### src/rtl/led_pkg.sv
// Shared types and constants for the LED brightness engine.
package led_pkg;

    localparam int unsigned PWM_BITS_DEF = 8;

    typedef enum logic [1:0] {
        MODE_OFF     = 2'd0,
        MODE_ON      = 2'd1,
        MODE_BLINK   = 2'd2,
        MODE_BREATHE = 2'd3
    } mode_t;

    typedef enum logic [1:0] {
        RISE    = 2'd0,
        HOLD_HI = 2'd1,
        FALL    = 2'd2,
        HOLD_LO = 2'd3
    } ramp_state_t;

    // Counter width able to hold 0..n-1, never narrower than one bit.
    function automatic int unsigned cnt_width(input int unsigned n);
        return (n > 1) ? $clog2(n) : 1;
    endfunction

endpackage

### src/rtl/led_pwm.sv
// PWM generator: free-running counter, duty captured at period end, registered compare.
module led_pwm
    import led_pkg::*;
#(
    parameter int unsigned PWM_BITS = PWM_BITS_DEF
) (
    input  logic                i_clk,
    input  logic                i_rst_n,
    input  logic                i_en,
    input  logic [PWM_BITS-1:0] i_duty,
    output logic                o_pwm
);

    logic [PWM_BITS-1:0] pwm_cnt;
    logic [PWM_BITS-1:0] duty;

    // Duty only changes on the last count so every period is whole.
    always_ff @(posedge i_clk or negedge i_rst_n) begin
        if (!i_rst_n) begin
            pwm_cnt <= '0;
            duty    <= '0;
            o_pwm   <= 1'b0;
        end else if (!i_en) begin
            pwm_cnt <= '0;
            o_pwm   <= 1'b0;
        end else begin
            pwm_cnt <= pwm_cnt + PWM_BITS'(1);
            if (pwm_cnt == '1) begin
                duty <= i_duty;
            end
            o_pwm <= (pwm_cnt < duty);
        end
    end

endmodule

### src/rtl/led_breather.sv
// LED brightness engine: off / on / blink / breathe, driven by the divider tick.
module led_breather
    import led_pkg::*;
#(
    parameter int unsigned PWM_BITS    = PWM_BITS_DEF,
    parameter int unsigned HOLD_TICKS  = 16,
    parameter int unsigned BLINK_TICKS = 64
) (
    input  logic                i_clk,
    input  logic                i_rst_n,
    input  logic                i_en,
    input  logic                i_tick,
    input  logic [1:0]          i_mode,
    input  logic [PWM_BITS-1:0] i_max_level,
    output logic                o_led,
    output logic [PWM_BITS-1:0] o_level,
    output logic [1:0]          o_state
);

    localparam int unsigned HOLD_W  = cnt_width(HOLD_TICKS);
    localparam int unsigned BLINK_W = cnt_width(BLINK_TICKS);

    mode_t               mode;
    ramp_state_t         state;
    logic [PWM_BITS-1:0] level;
    logic [HOLD_W-1:0]   hold_cnt;
    logic [BLINK_W-1:0]  blink_cnt;
    logic                blink_ph;
    logic [PWM_BITS-1:0] duty_src_c;

    assign mode    = mode_t'(i_mode);
    assign o_level = level;
    assign o_state = state;

    // Duty source mux; the PWM samples it only at its period boundary.
    always_comb begin
        duty_src_c = '0;
        case (mode)
            MODE_ON:      duty_src_c = i_max_level;
            MODE_BLINK:   duty_src_c = blink_ph ? i_max_level : '0;
            MODE_BREATHE: duty_src_c = level;
            default:      duty_src_c = '0;
        endcase
    end

    // Blink half-period counter; parked at zero outside BLINK.
    always_ff @(posedge i_clk or negedge i_rst_n) begin
        if (!i_rst_n) begin
            blink_cnt <= '0;
            blink_ph  <= 1'b0;
        end else if (i_en) begin
            if (mode != MODE_BLINK) begin
                blink_cnt <= '0;
                blink_ph  <= 1'b0;
            end else if (i_tick) begin
                if (blink_cnt == BLINK_W'(BLINK_TICKS - 1)) begin
                    blink_cnt <= '0;
                    blink_ph  <= ~blink_ph;
                end else begin
                    blink_cnt <= blink_cnt + BLINK_W'(1);
                end
            end
        end
    end

    // Triangle ramp with holds; a lowered ceiling clamps level on the next tick.
    always_ff @(posedge i_clk or negedge i_rst_n) begin
        if (!i_rst_n) begin
            state    <= RISE;
            level    <= '0;
            hold_cnt <= '0;
        end else if (i_en) begin
            if (mode != MODE_BREATHE) begin
                state    <= RISE;
                level    <= '0;
                hold_cnt <= '0;
            end else if (i_tick) begin
                case (state)
                    RISE: begin
                        if (level >= i_max_level) begin
                            level    <= i_max_level;
                            hold_cnt <= '0;
                            state    <= HOLD_HI;
                        end else begin
                            level <= level + PWM_BITS'(1);
                        end
                    end
                    HOLD_HI, HOLD_LO: begin
                        if (level > i_max_level) begin
                            level <= i_max_level;
                        end
                        if (hold_cnt == HOLD_W'(HOLD_TICKS - 1)) begin
                            hold_cnt <= '0;
                            state    <= (state == HOLD_HI) ? FALL : RISE;
                        end else begin
                            hold_cnt <= hold_cnt + HOLD_W'(1);
                        end
                    end
                    FALL: begin
                        if (level > i_max_level) begin
                            level <= i_max_level;
                        end else if (level == '0) begin
                            hold_cnt <= '0;
                            state    <= HOLD_LO;
                        end else begin
                            level <= level - PWM_BITS'(1);
                        end
                    end
                    default: state <= RISE;
                endcase
            end
        end
    end

    led_pwm #(
        .PWM_BITS (PWM_BITS)
    ) u_pwm (
        .i_clk   (i_clk),
        .i_rst_n (i_rst_n),
        .i_en    (i_en),
        .i_duty  (duty_src_c),
        .o_pwm   (o_led)
    );

endmodule
### config.mk
export PLATFORM = ihp-sg13g2
export DESIGN_NAME = led_breather
export DESIGN_NICKNAME = d
export VERILOG_FILES = /design/src/rtl/led_pkg.sv /design/src/rtl/led_pwm.sv /design/src/rtl/led_breather.sv
export SDC_FILE = /design/constraint.sdc
export NUM_CORES = 1
export LEC_CHECK = 0
export BUFFER_PORTS_ARGS = -buffer_cell sg13g2_buf_2
export CAP_MARGIN = 40
export CORE_ASPECT_RATIO = 1.2
export CORE_MARGIN = 24
export CORE_UTILIZATION = 46
export DETAILED_ROUTE_END_ITERATION = 8
export GPL_TIMING_DRIVEN = 0
export PLACE_DENSITY = 0.66
export SLEW_MARGIN = 20
export SYNTH_ARGS = -nofsm -noshare
export SYNTH_HDL_FRONTEND = slang
export SYNTH_SLANG_ARGS = --single-unit
### constraint.sdc
create_clock -name i_clk -period 4.6 [get_ports i_clk]
set_clock_uncertainty 0.05 [all_clocks]
set_input_delay 0.69 -clock i_clk [delete_from_list [all_inputs] [get_ports i_clk]]
set_output_delay 0.69 -clock i_clk [all_outputs]
set_load 0.005 [all_outputs]
Yosys cells after proc, flatten, opt, wreduce, memory -nomap -nowiden --
Index checks and enable logic that the tools add are counted.
Operators by class: add/sub/neg operators 5, $mul 0, div/mod/pow operators 0, order comparisons 3, equal/unequal tests 17, shift-type cells 0, mux-type cells 32, bitwise operators 1, reduce and logical (&&, ||, !) cells 12
Operators with widths (number):
- $mux 8 | 8
- $pmux 8 s3 | 2
- $mux 4 | 6
- $mux 6 | 3
- $add 8x1->8 const B | 2
- $ne 3x3->1 const B | 5
- $mux 2 | 7
- $pmux 4 s3 | 1
- $eq 2x2->1 const B | 4
- $eq 8x8->1 const B | 1
- $ge 8x8->1 | 1
- $gt 8x8->1 | 1
- $logic_not 8->1 | 1
- $lt 8x8->1 | 1
- $sub 8x1->8 const B | 1
- $add 6x1->6 const B | 1
- $eq 6x6->1 const B | 1
- $pmux 2 s3 | 1
- $reduce_and 6->1 | 1
- $reduce_bool 2->1 | 3
- $reduce_and 5->1 | 1
- $add 4x1->4 const B | 1
- $eq 2x1->1 const B | 2
- $eq 4x4->1 const B | 1
- other kinds (9) | 14
Storage, ports and cells: flip-flop bits (word level) 38, bits in latches 0, memory bits (writable) 0, ROM bits 0, input bits 14, output and inout bits 11, word-level logic and storage cells 78, memories kept 0

Depth between registers and ports, before layout --
Gate-level depths: netlist of the first run.
depth in word-level cells 6, gate-level depth with buffers 10, mapped depth without buffers 7

Cells and area by module --
A second synthesis of the first run with hierarchy kept.
Second synthesis, totals: cell total of the unflattened synthesis 352, area, all modules 4983.6 µm²
Modules (own cells, without submodules):
- led_breather | times used 1, cells an instance 278, area each 3526.7 µm², seq. area each 1028.8 µm²
- led_pwm | times used 1, cells an instance 74, area each 1456.9 µm², seq. area each 832.8 µm²

Worst setup path before layout of the first run --
Ideal clock, no wire load.
kind in2reg, start input i_max_level[1], end register hold_cnt[0], setup time 122 ps, arrival time 1740 ps, required time 4428 ps, path slack 2688 ps, stages 8, buffers on the path 1, cell sequence nand3b_1 -> nand3_1 -> nand4_1 -> and3_1 -> buf_4 -> o21ai_1 -> a21o_1 -> mux2_1
On the way: cells in the longest elaborated chain, start to end 3, elaborated cells on any way between the ends 5, those cells by class 2 x order compare; 2 x eq/ne; 1 x reduce/logical
Ends and longest elaborated chain:
- start, declared | line led_breather.sv:14 | input logic [PWM_BITS-1:0] i_max_level,
- $gt 8x8->1 or $ge 8x8->1 (tied branches) | line led_breather.sv:100, led_breather.sv:80
- $ne 3x3->1 (no line)
- $reduce_and 5->1 (no line) *
- end signal, assigned | line led_breather.sv:96 | hold_cnt <= hold_cnt + HOLD_W'(1);
- end, declared | line led_breather.sv:26 | logic [HOLD_W-1:0] hold_cnt;
Every way passes the cells marked *; elsewhere a longest branch is shown, timed or not. A chain may end at the register's enable or synchronous reset.

Worst setup path in the final report of the first run --
start input i_max_level[7], end register level[1] (netlist: o_level[1])
On the way: cells in the longest elaborated chain, start to end 5, elaborated cells on any way between the ends 10, those cells by class 2 x order compare; 2 x eq/ne; 5 x mux; 1 x reduce/logical
Ends and longest elaborated chain:
- $gt 8x8->1 or $ge 8x8->1 (tied branches) | line led_breather.sv:89, led_breather.sv:100, led_breather.sv:80
- $mux 8 (on tied branches) | line led_breather.sv:100, led_breather.sv:80
- $pmux 8 s3 | line led_breather.sv:78 | case (state)
- $mux 8 | line led_breather.sv:77 | end else if (i_tick) begin
- $mux 8 | line led_breather.sv:73 | if (mode != MODE_BREATHE) begin
- end signal, assigned | line led_breather.sv:81 | level <= i_max_level;
- end signal, assigned | line led_breather.sv:101 | level <= i_max_level;
- end signal, assigned | line led_breather.sv:106 | level <= level - PWM_BITS'(1);
- end, declared | line led_breather.sv:25 | logic [PWM_BITS-1:0] level;
Parallel ways exist; a longest one is shown, timed or not. The select of a mux whose other input is x is not followed.

==> flow_summary.ini, run 1 <==
[clock_network]
cts_tree = done
hold_buffers = 0
clkSinkCount = 38
cts.path.max_buffers = 2
cts_root_buf = buf_4
ctsResizeCount = 0
postCtsSetupBuffers = 0
clkTransAtPathRegs_ps = 50
h-tree-depth = 3
worstSkewPairLatency_ps = 230
cts_buffers = 9

[critical_path]
required_ps = 4640
crit_buf_inv = 5
max_stage_delay_ps = 240
rrSetupSlack_ps = 2270
critPathMaxFanout = 8
start_kind = input pin
crit_family = buffers and inverters
crit_type = in2reg
crit_chain = buf_2 -> xor2_1 -> nor3_2 -> a22oi_1 -> or2_1 -> buf_4 -> buf_1 -> a221oi_1 -> buf_2 -> buf_1 -> nand2_2 -> o21ai_1
cp-end-kind = flop
crit_slowest_cell = nand2_2
arrival_ps = 2440

[finish]
area_delta_synth_final_pct = 10.4
instances_no_fill = 440
final_cell_mix = 43 x buf_1, 38 x dfrbpq_1, 36 x o21ai_1
n_antenna_cell = 0
nets = 454
register_area_sq_um = 1860
drive_gt1_share_pct = 10.5
nFillCells = 641
final_util_pct = 53.7
final_common_cell = buf_1
multiInputGateArea_sq_um = 2900
design_area_sq_um = 5680

[floorplan]
ios = 25
coreArea_sq_um = 10600
rows = 29
dieWidth_um = 145
dieArea_sq_um = 23700
n_tap_cell = 0
die_h_um = 164
start_util_pct = 48.6

[timing]
post-route-period-util_pct = 52.1
finalSetupTns_ps = 0
worstMarginPinSlew_ps = 465
drv_fanout = 0
hold_violations = 0
setup_viol = 0
min_period_ps = 2400
whs_ps = 249
drv_slew = 0
rsz0062_at_grt = no
slew_headroom_pct = 81.5
max_freq_ghz = 0.417

[place]
place_area_sq_um = 5540
portBuffers = 22
place_hpwl_um = 8700
gp_congestion = 0.516
placed_cells = 429

[status]
status = completed

[grt]
gr-total-overflow = 0
grt_max_degree = 9
antenna_found_initial = 0
use_metal3_pct = 9.90
use_metal4_pct = 0.217
grt_first_pass_wirelength_um = 18600
grt_use_metal2_pct = 18.1
grtUsageTotal_pct = 6.78
grt_pass1_vias = 2884
top_usage_layer = Metal2

[routing]
wl_metal4_um = 760
avgRoutedWirePerCell_um = 26.1
drtIter0Drc = 283
drtPass1Iterations = 4
vias = 2977
ant_nets = 0
drt-metal2-wl_um = 5790
wl_metal3_um = 4920
routed_wl_um = 11500
drc_errors = 0
vias_per_cell = 6.77

[yosys]
ys_seq_area_share_pct = 36.2
syn_area_sq_um = 5140
synth_top_area_share_pct = 36.2
synthesis.nets = 394
synth_area_leaders = dfrbpq_1 36%, o21ai_1 6.4%, a21oi_1 4.9%
netlist_instances = 380
syn_avg_cell_area_sq_um = 13.5
yosys.area.top_type = dfrbpq_1
yosysWarnings = 1
ys_ff_latch = 38
ys_types = 31

[min_path]
holdCritPathClass = reg2reg

[pwr]
ir_drop_mv = 1.38
power_density_nw_per_um2 = 124
leakagePower_uw = 0.325

[job]
max_cap_violations = 0
==> per-stage QoR <==
step | setup WS, ps | total power, uW
finish | 2200 | 704
global route | 2080 | 731
global placement | 2280 | 550
detailed placement | 2010 | 555
floorplan | 2690 | 522
CTS | 2240 | 708
==> metal layers <==
layer | vias up | part of all wire [%]
Metal1 | 1503 | -
Metal2 | 1363 | 50
Metal3 | 111 | 43
Metal4 | 0 | 6.6
Metal5 | - | 0
==> cells in the mapped netlist <==
library cell,count
a21o_1,4
a21oi_1,28
a221oi_1,13
a22oi_1,15
and2_1,7
and3_1,2
and4_1,2
buf_1,16
buf_2,5
buf_4,3
buf_8,2
dfrbpq_1,38
inv_1,24
mux2_1,1
nand2_1,26
nand2_2,2
nand2b_1,23
nand3_1,17
nand3b_1,7
nand4_1,15
nor2_1,30
nor2_2,1
nor2b_1,7
nor3_1,15
nor3_2,2
nor4_1,13
o21ai_1,36
or2_1,5
or3_1,1
xnor2_1,12
xor2_1,8
==> where the power goes <==
part,switching [uW],internal [uW]
combinational,52.7,34.1
sequential,6.53,457
clock,79.9,73.1
==> worst paths after layout <==
path,start,end,cells after the start
worst max-delay path,i_max_level[7],o_level[1]$_DFFE_PN0P_,12
worst max register to register,o_level[6]$_DFFE_PN0P_,o_level[1]$_DFFE_PN0P_,13
min in group asynchronous,i_rst_n,o_level[2]$_DFFE_PN0P_,2
worst min-delay path,blink_cnt[4]$_DFFE_PN0P_,blink_cnt[4]$_DFFE_PN0P_,1
worst min register to register,blink_cnt[4]$_DFFE_PN0P_,blink_cnt[4]$_DFFE_PN0P_,1
max in group asynchronous,i_rst_n,blink_cnt[3]$_DFFE_PN0P_,3
==> sequential cells by signal, indices dropped and copies added, names as in the netlist <==
register,cells
o_level,8
u_pwm.duty,8
u_pwm.pwm_cnt,8
blink_cnt,6
hold_cnt,4
o_state,2
blink_ph,1
u_pwm.o_pwm,1
==> cell type report <==
class / count / area share [%]
Multi-Input combinational cell: 292 / 51.0
Sequential cell: 38 / 32.8
Timing Repair Buffer: 49 / 6.97
Buffer: 26 / 4.44
Clock buffer: 9 / 2.30
Inverter: 24 / 2.30
Clock inverter: 2 / 0.192
==> cell families after synthesis <==
| group | Yosys count | share of synthesized area (%) |
|---|---|---|
| DFF | 38 | 36.2 |
| AOI/OAI and AO/OA | 96 | 19.1 |
| xor gates and xnor gates | 20 | 5.65 |
| buffers and inverters | 50 | 7.45 |
| muxes | 1 | 0.353 |
| and+or+nand+nor | 175 | 31.2 |
(Power assumes the default switching activity.)
==> run 2: changes to the inputs <==
==> constraint.sdc (replaced) <==
create_clock -name i_clk -period 2.24 [get_ports i_clk]
set_clock_uncertainty 0.05 [all_clocks]
set_input_delay 0.336 -clock i_clk [delete_from_list [all_inputs] [get_ports i_clk]]
set_output_delay 0.336 -clock i_clk [all_outputs]
set_load 0.005 [all_outputs]
==> run 2 against run 1 <==
Effect of this change: sequential power rose by 110%; register-to-register slack got worse by 2100 ps; power rose by 110%; clock power rose by 110%; global-route usage barely moved; combinational power rose by 110%; count of clock-buffer cells in the layout did not move; final cell count rose by 0.45%; critical path depth rose by 2; die area did not move.
==> flow_summary.ini, run 2 (same netlist as run 1, synthesis figures left out) <==
[status]
status = completed

[critical_path]
cp-end-kind = flop
critPathMaxFanout = 8
r2r_end = o_level[2]$_DFFE_PN0P_
r2r-start = o_level[3]$_DFFE_PN0P_
crit_type = reg2reg
start_kind = flop
rrSetupSlack_ps = 180
required_ps = 2300
arrival_ps = 2120
reg2reg_depth = 14

[finish]
nets = 456
final_cell_mix = 41 x buf_1, 38 x dfrbpq_1, 36 x o21ai_1
multiInputGateArea_sq_um = 2900
nFillCells = 640
register_area_sq_um = 1860
final_common_cell = buf_1
n_antenna_cell = 0
drive_gt1_share_pct = 11.3
area_delta_synth_final_pct = 11.0
final_util_pct = 53.9

[min_path]
min_to = blink_cnt[4]$_DFFE_PN0P_
worstHoldStart = blink_cnt[4]$_DFFE_PN0P_
holdCritPathClass = reg2reg
whs_path_depth = 1

[timing]
hold_violations = 0
max_freq_ghz = 0.485
fin_ws_ps = 178
drv_fanout = 0
worstMarginPinSlew_ps = 447
setup_viol = 0
slew_headroom_pct = 82.2
drv_slew = 0
min_period_ps = 2060
finalSetupTns_ps = 0
post-route-period-util_pct = 92.0
rsz0062_at_grt = no

[clock_network]
cts.path.max_buffers = 2
cts_tree = done
cts_root_buf = buf_4
worstSkewPairLatency_ps = 230
clkSinkCount = 38
clkTransAtPathRegs_ps = 50
hold_buffers = 0
cts_buffers = 9
h-tree-depth = 3

[place]
gp_congestion = 0.516
place_hpwl_um = 8700
portBuffers = 22
place_worst_setup_slack_ps = -30.0

[routing]
drc_errors = 0
ant_nets = 0
wl_metal3_um = 4880
vias = 3001
wl_metal4_um = 803
drtPass1Iterations = 4
routed_wl_um = 11500
top_layer_used = Metal4
drtIter0Drc = 346
avgRoutedWirePerCell_um = 26.0
drt-metal2-wl_um = 5790
vias_per_cell = 6.79

[job]
max_cap_violations = 0

[floorplan]
rows = 29
dieArea_sq_um = 23700
die_h_um = 164
ios = 25
n_tap_cell = 0
start_util_pct = 48.6
dieWidth_um = 145
coreArea_sq_um = 10600

[grt]
grtUsageTotal_pct = 6.78
grt_pass1_vias = 2887
antenna_found_initial = 0
gr-total-overflow = 0
grt_first_pass_wirelength_um = 18600
grt_max_degree = 9

[pwr]
ir_drop_mv = 2.54
power_density_nw_per_um2 = 253
leakagePower_uw = 0.324
-- run 2: worst max path at each step --
| stage | startpoint | end | slack [ps] | depth (start not counted) |
|---|---|---|---|---|
| after detailed placement | o_level[6]$_DFFE_PN0P_ | o_level[1]$_DFFE_PN0P_ | -30 | 13 |
| after global placement | i_max_level[0] | hold_cnt[0]$_DFFE_PN0P_ | 280 | 9 |
| after global routing | o_level[6]$_DFFE_PN0P_ | o_level[3]$_DFFE_PN0P_ | 30 | 14 |
| after CTS | o_level[6]$_DFFE_PN0P_ | o_level[2]$_DFFE_PN0P_ | 70 | 14 |
| after floorplan | i_max_level[1] | hold_cnt[0]$_DFFE_PN0P_ | 680 | 8 |
| final | o_level[3]$_DFFE_PN0P_ | o_level[2]$_DFFE_PN0P_ | 180 | 14 |
-- run 2: critical path: stages, from the launching register on --
cell	delay (ps)
dfrbpq_1	190
buf_2	90
buf_1	170
nand2b_1	100
nand4_1	170
nor4_1	210
or2_1	130
buf_4	90
buf_2	140
a221oi_1	110
buf_2	110
buf_2	130
nand2_2	50
buf_1	110
o21ai_1	80
-- run 2: metrics by stage --
step / power, uW / hold slack (ps) / cells / cell area, sq um
after floorplan: 1070 / 222 / 380 / 5140
after global placement: 1130 / 241 / 402 / 5340
after detailed placement: 1140 / 241 / 429 / 5540
after CTS: 1450 / 244 / 442 / 5700
after global routing: 1500 / 250 / 442 / 5700
final: 1450 / 248 / 442 / 5700
-- run 2: layer usage --
layer	vias up	GRT usage [%]
Metal5	-	0
Metal4	0	0.217
Metal3	120	9.88
Metal2	1372	18.2
Metal1	1509	-
-- run 2: area by class of cell --
| cell class | count | area share (%) |
|---|---|---|
| Clock buffer | 9 | 2.29 |
| Clock inverter | 2 | 0.191 |
| Buffer | 26 | 4.42 |
| Timing Repair Buffer | 51 | 7.41 |
| Inverter | 24 | 2.29 |
| Sequential cell | 38 | 32.6 |
| Multi-Input combinational cell | 292 | 50.8 |
-- run 2: report_power, final --
part           switching, uW  internal (uW)
logic                    108           71.1
clock network            163            150
registers               13.2            940
total                    285           1160
-- run 2: timing repair --
| item | CTS | global route |
|---|---|---|
| setup buffers | 2 | 0 |
| gates resized for setup | 1 | 2 |
| pin swaps | 1 | 0 |
| endpoints found under the setup margin | 7 | 7 |
==> run 3: changes to the inputs <==
--- a/config.mk
+++ b/config.mk
@@ -7,7 +7,7 @@
 export LEC_CHECK = 0
 export BUFFER_PORTS_ARGS = -buffer_cell sg13g2_buf_2
 export CAP_MARGIN = 40
-export CORE_ASPECT_RATIO = 1.2
+export CORE_ASPECT_RATIO = 1.4
 export CORE_MARGIN = 24
 export CORE_UTILIZATION = 46
 export DETAILED_ROUTE_END_ITERATION = 8
==> run 3 against run 2 <==
Effect of this change: fmax is 0.89% lower; worst setup slack worse by 18 ps; die area is 0.43% higher; count of clock-buffer cells in the layout stayed put; wire length is 2.9% lower; sequential power hardly changed; non-clock buffer count is 1 lower; sequential share of layout area hardly changed; critical path depth stayed put; sequential cell count stayed put; highest routed layer unchanged.
==> flow_summary.ini, run 3 (same netlist as run 1, synthesis figures left out) <==
[clock_network]
cts_tree = done
clkTransAtPathRegs_ps = 40
cts_root_buf = buf_4
clkSinkCount = 38
cts_buffers = 9
h-tree-depth = 3
worstSkewPairLatency_ps = 220
cts.path.max_buffers = 2

[critical_path]
r2r_end = o_level[2]$_DFFE_PN0P_
max_stage_delay_ps = 200
rrSetupSlack_ps = 160
crit_slowest_cell = dfrbpq_1
crit_family = buffers and inverters
crit_chain = buf_8 -> buf_2 -> xor2_1 -> nand3b_1 -> nor4_2 -> or2_1 -> buf_4 -> buf_1 -> a221oi_1 -> buf_2 -> buf_1 -> nand2_2 -> buf_4 -> o21ai_1
r2r-start = o_level[6]$_DFFE_PN0P_
start_kind = flop
crit_path_start = o_level[6]$_DFFE_PN0P_
crit_type = reg2reg
arrival_ps = 2130
required_ps = 2290
critical_path_depth = 14
cp-end-kind = flop
cp-endpoint = o_level[2]$_DFFE_PN0P_
crit_buf_inv = 7
critPathMaxFanout = 8
reg2reg_depth = 14

[job]
max_cap_violations = 0

[routing]
avgRoutedWirePerCell_um = 25.3
ant_nets = 0
vias_per_cell = 6.66
drc_errors = 0
vias = 2939
drtIter0Drc = 281
drtPass1Iterations = 4
routed_wl_um = 11100

[place]
gp_congestion = 0.479
place_hpwl_um = 8820
placed_cells = 429
place_area_sq_um = 5540
portBuffers = 22

[grt]
antenna_found_initial = 0
gr-total-overflow = 0
grtUsageTotal_pct = 6.54
grt_pass1_vias = 2919
grt_max_degree = 9
grt_first_pass_wirelength_um = 18100

[min_path]
holdCritPathClass = in2reg

[finish]
nets = 455
drive_gt1_share_pct = 11.3
instances_no_fill = 441
n_antenna_cell = 0
nFillCells = 661
final_cell_mix = 41 x buf_1, 38 x dfrbpq_1, 36 x o21ai_1
design_area_sq_um = 5710
area_delta_synth_final_pct = 11.0
final_common_cell = buf_1

[floorplan]
die_h_um = 173
ios = 25
n_tap_cell = 0
dieWidth_um = 137
coreArea_sq_um = 10800
rows = 32
dieArea_sq_um = 23800
start_util_pct = 47.6

[pwr]
power_density_nw_per_um2 = 251
leakagePower_uw = 0.336
ir_drop_mv = 2.12

[timing]
hold_violations = 0
drv_slew = 0
setup_viol = 0
max_freq_ghz = 0.481
min_period_ps = 2080
post-route-period-util_pct = 92.9
worstMarginPinSlew_ps = 370
drv_fanout = 0
slew_headroom_pct = 85.2

[status]
status = completed
[run 3: how the worst min path moves through the flow]
stage                        startpoint                       end  slack, ps  cells after the start
5_1_grt                          i_tick  blink_cnt[0]$_DFFE_PN0P_        230                      3
6_report                         i_tick  blink_cnt[0]$_DFFE_PN0P_        250                      3
4_1_cts                          i_tick  blink_cnt[0]$_DFFE_PN0P_        240                      3
2_1_floorplan  blink_cnt[4]$_DFFE_PN0P_  blink_cnt[4]$_DFFE_PN0P_        220                      1
3_3_place_gp   blink_cnt[4]$_DFFE_PN0P_  blink_cnt[4]$_DFFE_PN0P_        240                      1
3_5_place_dp   blink_cnt[4]$_DFFE_PN0P_  blink_cnt[4]$_DFFE_PN0P_        240                      1
[run 3: repair_timing]
action / 4_1_cts / 5_1_grt
resized for setup: 0 / 3
hold buffers: 0 / 0
setup buffers: 0 / 1
setup endpoints to repair: 0 / 7
[run 3: stage by stage]
stage                     setup WS [ps]  TNS (ps)  hold slack, ps  power (uW)  utilization [%]
after floorplan                     682         0             222        1070                -
after global placement              272         0             242        1130             49.4
after detailed placement           43.7         0             241        1140             51.3
after CTS                          16.9         0             235        1440             52.6
after global routing              -3.70     -3.70             227        1490             52.8
final                               160         0             249        1430             52.8
[run 3: area by class of cell]
class / instances / area [sq um] / area share (%)
buffer: 26 / 252 / 4.42
clock buffer: 9 / 131 / 2.29
clock inverter: 2 / 10.9 / 0.191
inverter: 24 / 131 / 2.29
multi-input combinational: 292 / 2910 / 50.9
sequential: 38 / 1860 / 32.6
timing repair buffer: 50 / 414 / 7.25
[run 3: worst min-delay path, delay by kind of cell]
kind                   cells  cell delay (ps)
AND/OR/NAND/NOR            1               40
AO/OA/AOI/OAI              1               50
buffers and inverters      1               60
[run 3: report_power, final]
group / total, uW / internal [uW] / switching (uW)
Sequential: 953 / 940 / 12.6
Combinational: 178 / 70.7 / 107
Clock: 305 / 150 / 154
[run 3: layer usage]
layer	wire length, um	track usage (%)	vias to the layer above
Metal3	4380	9.17	115
Metal4	808	0.211	0
Metal2	5950	17.8	1322
Metal5	0	0	-
Metal1	-	-	1502
